**src/rtl/sipo_block_buffer_if.sv**
```systemverilog
// Stream bundle for the block buffer: word input side and block output side.
// slave is the buffer's view; master is the upstream producer plus absorb-stage consumer.
interface sipo_block_buffer_if #(
    parameter int WIDTH = 64,
    parameter int DEPTH = 17
);
    localparam int CW = $clog2(DEPTH + 1);

    logic                   in_valid;
    logic                   in_ready;
    logic [WIDTH-1:0]       in_data;
    logic                   in_last;
    logic                   out_valid;
    logic                   out_ready;
    logic [DEPTH*WIDTH-1:0] data_out;
    logic [CW-1:0]          out_count;
    logic                   out_last;

    modport slave (
        input  in_valid, in_data, in_last, out_ready,
        output in_ready, out_valid, data_out, out_count, out_last
    );

    modport master (
        output in_valid, in_data, in_last, out_ready,
        input  in_ready, out_valid, data_out, out_count, out_last
    );
endinterface

```
**src/rtl/sipo_block_buffer.sv**
```systemverilog
// Serial-in/parallel-out block assembler: packs WIDTH-bit words into a DEPTH-word block
// held on a valid/ready output, with early close on in_last and zero fill of unused slots.
module sipo_block_slot #(
    parameter int WIDTH = 64
) (
    input  logic             clk,
    input  logic             rst,
    input  logic             wr_en,
    input  logic             clr,
    input  logic [WIDTH-1:0] wr_data,
    output logic [WIDTH-1:0] word
);
    logic [WIDTH-1:0] word_d, word_q;

    // A write in the release cycle lands the first word of the next block, so it beats the clear.
    always_comb begin
        word_d = word_q;
        if (wr_en)    word_d = wr_data;
        else if (clr) word_d = '0;
    end

    always_ff @(posedge clk or posedge rst) begin
        if (rst) word_q <= '0;
        else     word_q <= word_d;
    end

    assign word = word_q;
endmodule

module sipo_block_buffer #(
    parameter int WIDTH          = 64,
    parameter int DEPTH          = 17,
    parameter bit FIRST_WORD_MSB = 1'b1
) (
    input  logic                clk,
    input  logic                rst,
    sipo_block_buffer_if.slave  bus
);
    localparam int CW = $clog2(DEPTH + 1);

    typedef enum logic {FILL, HOLD} state_e;

    state_e                      state_d, state_q;
    logic   [CW-1:0]             wr_cnt_d, wr_cnt_q;
    logic   [CW-1:0]             count_d, count_q;
    logic                        last_d, last_q;
    logic                        acc, rel, closes;
    logic   [CW-1:0]             nxt_cnt;
    logic   [DEPTH-1:0][WIDTH-1:0] slot_word;

    assign bus.out_valid = (state_q == HOLD);
    assign bus.in_ready  = (state_q == FILL) || bus.out_ready;
    assign acc           = bus.in_valid && bus.in_ready;
    assign rel           = bus.out_valid && bus.out_ready;

    // wr_cnt_q is already 0 in HOLD, so a word accepted alongside a release goes to slot 0.
    assign nxt_cnt = wr_cnt_q + CW'(1);
    assign closes  = acc && ((nxt_cnt == CW'(DEPTH)) || bus.in_last);

    always_comb begin
        state_d  = state_q;
        wr_cnt_d = wr_cnt_q;
        count_d  = count_q;
        last_d   = last_q;
        if (rel) begin
            state_d = FILL;
            count_d = '0;
            last_d  = 1'b0;
        end
        if (acc) begin
            if (closes) begin
                state_d  = HOLD;
                wr_cnt_d = '0;
                count_d  = nxt_cnt;
                last_d   = bus.in_last;
            end else begin
                wr_cnt_d = nxt_cnt;
            end
        end
    end

    always_ff @(posedge clk or posedge rst) begin
        if (rst) begin
            state_q  <= FILL;
            wr_cnt_q <= '0;
            count_q  <= '0;
            last_q   <= 1'b0;
        end else begin
            state_q  <= state_d;
            wr_cnt_q <= wr_cnt_d;
            count_q  <= count_d;
            last_q   <= last_d;
        end
    end

    for (genvar i = 0; i < DEPTH; i++) begin : g_slot
        sipo_block_slot #(.WIDTH(WIDTH)) u_slot (
            .clk     (clk),
            .rst     (rst),
            .wr_en   (acc && (wr_cnt_q == CW'(i))),
            .clr     (rel),
            .wr_data (bus.in_data),
            .word    (slot_word[i])
        );
        if (FIRST_WORD_MSB) begin : g_msb
            assign bus.data_out[(DEPTH-i)*WIDTH-1 -: WIDTH] = slot_word[i];
        end else begin : g_lsb
            assign bus.data_out[(i+1)*WIDTH-1 -: WIDTH] = slot_word[i];
        end
    end

    assign bus.out_count = count_q;
    assign bus.out_last  = last_q;
endmodule

```
**src/flat_wrapper.sv**
```systemverilog
// flat-port wrapper written by rule: the top's interface ports become plain ports
module sipo_block_buffer_flat 
#(
    parameter int WIDTH          = 64,
    parameter int DEPTH          = 17,
    parameter bit FIRST_WORD_MSB = 1'b1
)
  (clk, rst, bus_in_valid, bus_in_data, bus_in_last, bus_out_ready, bus_in_ready, bus_out_valid, bus_data_out, bus_out_count, bus_out_last);
  sipo_block_buffer_if #(.WIDTH(WIDTH), .DEPTH(DEPTH)) bus_i ();
  input  logic clk;
  input  logic rst;
  input wire logic [$bits(bus_i.in_valid)-1:0] bus_in_valid;
  input wire logic [$bits(bus_i.in_data)-1:0] bus_in_data;
  input wire logic [$bits(bus_i.in_last)-1:0] bus_in_last;
  input wire logic [$bits(bus_i.out_ready)-1:0] bus_out_ready;
  output wire logic [$bits(bus_i.in_ready)-1:0] bus_in_ready;
  output wire logic [$bits(bus_i.out_valid)-1:0] bus_out_valid;
  output wire logic [$bits(bus_i.data_out)-1:0] bus_data_out;
  output wire logic [$bits(bus_i.out_count)-1:0] bus_out_count;
  output wire logic [$bits(bus_i.out_last)-1:0] bus_out_last;
  assign bus_i.in_valid = bus_in_valid;
  assign bus_i.in_data = bus_in_data;
  assign bus_i.in_last = bus_in_last;
  assign bus_i.out_ready = bus_out_ready;
  assign bus_in_ready = bus_i.in_ready;
  assign bus_out_valid = bus_i.out_valid;
  assign bus_data_out = bus_i.data_out;
  assign bus_out_count = bus_i.out_count;
  assign bus_out_last = bus_i.out_last;
  sipo_block_buffer #(.WIDTH(WIDTH), .DEPTH(DEPTH), .FIRST_WORD_MSB(FIRST_WORD_MSB)) u_core (.clk(clk), .rst(rst), .bus(bus_i));
endmodule
```
**config.mk**
```make
export PLATFORM = ihp-sg13g2
export DESIGN_NAME = sipo_block_buffer_flat
export DESIGN_NICKNAME = d
export VERILOG_FILES = /design/src/rtl/sipo_block_buffer_if.sv /design/src/rtl/sipo_block_buffer.sv /design/src/flat_wrapper.sv
export SDC_FILE = /design/constraint.sdc
export NUM_CORES = 2
export LEC_CHECK = 0
export BUFFER_PORTS_ARGS = -buffer_cell sg13g2_buf_2
export CORE_ASPECT_RATIO = 1.75
export CORE_MARGIN = 20
export CORE_UTILIZATION = 45
export CTS_CLUSTER_SIZE = 5
export DETAILED_ROUTE_END_ITERATION = 8
export GPL_TIMING_DRIVEN = 0
export PLACE_DENSITY = 0.72
export REMOVE_ABC_BUFFERS = 1
export SLEW_MARGIN = 5
export SYNTH_ARGS = -nofsm -noshare
export SYNTH_HDL_FRONTEND = slang
export SYNTH_SLANG_ARGS = --single-unit
```
**constraint.sdc**
```tcl
create_clock -name clk -period 17.05 [get_ports clk]
set_clock_uncertainty 0.15 [all_clocks]
set_input_delay 0 -clock clk [delete_from_list [all_inputs] [get_ports clk]]
set_output_delay 0 -clock clk [all_outputs]
set_load 0.005 [all_outputs]
```
==> impl_results.md <==
* Register share of total power at 0.500
* Syn Area/Cell at 18.1 µm²
* Most used cell, CP: buf_1
* Seq/Total Area, Yosys at 0.612
* Pin count of the biggest net entering global routing at 17
* WL final at 293000 µm
* Failing checks: max-fanout violations
* Port Buf Inserts at 1164
* CTS resizes at 0
* Global-route usage over all layers at 0.156
* Fin cells at 6897
* Int Power at 6.17 mW
* Hold Slack at 0.0793 ns
* Finished Cell Area at 113000 µm²
* HP Start: bus_in_data[37]
* Total length of routed Metal4 wires at 27800 µm
* Mapped Cells at 4879
* Initial DRC count at 4432
* Via count at 46800
* Worst slew pin tran at 0.512 ns
* CTS Buf Count at 269
* Critical Path RT at 17.20 ns
* Slew Viols, Final at 0
* Wl on Metal2 at 145000 µm
* Drt wl/cell at 42.5 µm
* # Post-CTS Setup Buffers at 0
* R2R Path Start: u_core.bus.out_valid
* CTS HTree Levels at 5
* NumNets Final at 6959
* Detailed Routing Iterations Pass 1 at 5
* Peak supply drop at 0.00438 V
* Most common cell after layout, fill and taps aside: nand2_1
* I/O pin total at 1165
* F_max at 317 MHz
* Register bit total from synthesis at 1100
* Ranking of synthesized cells by area: dfrbpq_1 61%, nand2_1 16%, o21ai_1 11%
* Synth Cell Area at 88100 µm²
* CP top delay family: buffers and inverters
* Skew-Pair Late Insertion Delay at 0.44 ns
* Share of layout cells above drive strength 1 at 0.219
* Initial Util at 0.453
* Synth Flop Type: dfrbpq_1
* Die width at 374 µm
* Max_cap viols at 0
* Clock transition at path regs at 0.02 ns
* CTS tree: built
* CTS Sinks at 1100
* Leak at 6030 nW
* Residual DRC at 0
* Hold buffer count at CTS at 122
* Max-fanout violation count at 1
* Count of final setup violators at 0
* Switching Share at 0.174
* Via density at 6.79
* Cell Chain, Critical Path: nor2b_1, buf_1, buf_1, nor4_2, buf_1, buf_1, buf_1, buf_1, buf_1, buf_1, nand2_1, o21ai_1
* Synth-to-Final Area Change at 28.1%
* Sw Pwr at 1.30 mW
* Routed Antenna Nets at 0
* Hold Crit Class: input pin to flop
* Startpoint types: flop
* Number of well taps at 0
* Leading area contributor after synthesis: dfrbpq_1
* Total power at 7.48 mW
* Yosys cell types at 27
* Vias in the first global route at 42700
* CP Launch Point: u_core.bus.out_valid
* Crit path kind: flop to flop
* Clk pwr share at 0.439
* RSZ-0062 raised after global routing: no
* Status: finished with violations
* Cells after DPL at 6495
* CP Max Fanout at 8
* Post-synth top area share at 0.612
* FILL cells at 9736
* Cell area power density at 66.3 nW/µm²
* Grt ovf at 0
* Tcrit/Tclk final at 0.185
* Clock buffer depth at 4
* Area of the die at 234000 µm²
* Root Buffer: buf_16
* Die Y-Extent at 625 µm
* Final GP Congestion at 0.687
* Worst path buffer plus inverter count at 8
* Final hold violations at 0
* Max stage delay on crit path at 0.48 ns
* Arrival @ worst endpoint at 3.30 ns
* Rows at 154
* Initial antenna violation count at 5
* CP Capture Type: flop
* Post-layout util at 0.580
* Slew headroom at 0.796
* First-pass GRT wire length at 401000 µm
* Core ar. at 194000 µm²
* Tmin final at 3.15 ns
* Most frequent cells in the layout: 2000 x nand2_1, 1164 x buf_2, 1100 x dfrbpq_1
* Routed wl Metal3 at 120000 µm
* Synth warnings at 1
* Post-DP HPWL at 232000 µm
* Placed Area at 98400 µm²
* Comb pwr share at 0.060
* CP max stage cell: nor4_2
-- worst paths after layout --
kind                            slack (ns)                          endpoint  depth (start not counted)
max in group asynchronous            15.46  u_core.g_slot[5].u_slot.word[51]                          8
worst max register to register       13.90  u_core.g_slot[6].u_slot.word[47]                         12
worst max-delay path                 13.90  u_core.g_slot[6].u_slot.word[47]                         12
min in group asynchronous             0.31           u_core.bus.out_count[2]                          4
worst min-delay path                  0.08  u_core.g_slot[5].u_slot.word[37]                          4
worst min register to register        0.14  u_core.g_slot[14].u_slot.word[4]                          2
-- stage by stage --
step                      setup TNS (ns)  setup slack [ns]
after floorplan                 -1890.03             -1.72
after global placement                 -             -9.69
after global routing                   0             13.67
after detailed placement               0             13.85
final                                  0             13.90
after CTS                              0             13.86
-- area by class of cell --
class,instances,area (µm²),area share
inverters,3,18.1,0.000161
diodes,5,27.2,0.000241
repair buffers,2242,19500,0.173
multi-input cells,3274,27000,0.240
clock buffers,273,12400,0.110
flip-flops and latches,1100,53900,0.477
-- state kept, by name, indices dropped and copies added (netlist names) --
register                   flops
u_core.wr_cnt_q                5
u_core.bus.out_last            1
u_core.bus.out_valid           1
u_core.g_slot.u_slot.word   1088
u_core.bus.out_count           5
-- worst min-delay path, stage by stage --
cell and delay [ns]:
dlygate4sd3_1 0.38, buf_2 0.14, nand2_1 0.05, o21ai_1 0.05
-- cell families (layout without fill, tap and decap cells) --
family	after synthesis	count (layout)	share of synthesized area
DFF	1100	1100	0.612
AOI/OAI and AO/OA	1036	1036	0.107
muxes	69	69	0.0142
other	0	5	0
buffers and inverters	505	2518	0.0814
and+or+nand+nor	2166	2166	0.185
xor gates and xnor gates	3	3	0.000494
-- power by group through the flow --
| stage | Combinational (mW) | Clock, mW | Sequential [mW] |
|---|---|---|---|
| 6_report | 0.451 | 3.29 | 3.74 |
| 5_1_grt | 0.485 | 3.37 | 3.75 |
| 4_1_cts | 0.445 | 3.26 | 3.74 |
| 3_5_place_dp | 0.424 | 0 | 3.76 |
| 3_3_place_gp | 0.431 | 0 | 4.06 |
| 2_1_floorplan | 0.164 | 0 | 3.97 |
-- cell usage after synthesis, types with 3 or more instances --
| master | number |
|---|---|
| buf_4 | 61 |
| mux2_1 | 69 |
| xnor2_1 | 3 |
| buf_1 | 186 |
| nor2_1 | 4 |
| o21ai_1 | 1033 |
| or2_1 | 4 |
| dfrbpq_1 | 1100 |
| and2_1 | 69 |
| nor4_2 | 16 |
| buf_8 | 162 |
| nand2_1 | 2000 |
| buf_16 | 7 |
| nand2b_1 | 7 |
| buf_2 | 86 |
| nand3_1 | 3 |
| nand2_2 | 56 |
-- metal layers --
metal,global-route usage,vias up,part of all wire
Metal5,0,-,0.0011
Metal4,0.0188,43,0.095
Metal3,0.224,2825,0.41
Metal2,0.404,23200,0.49
Metal1,-,20700,-
Note: power is estimated with default switching activity, not from simulation.
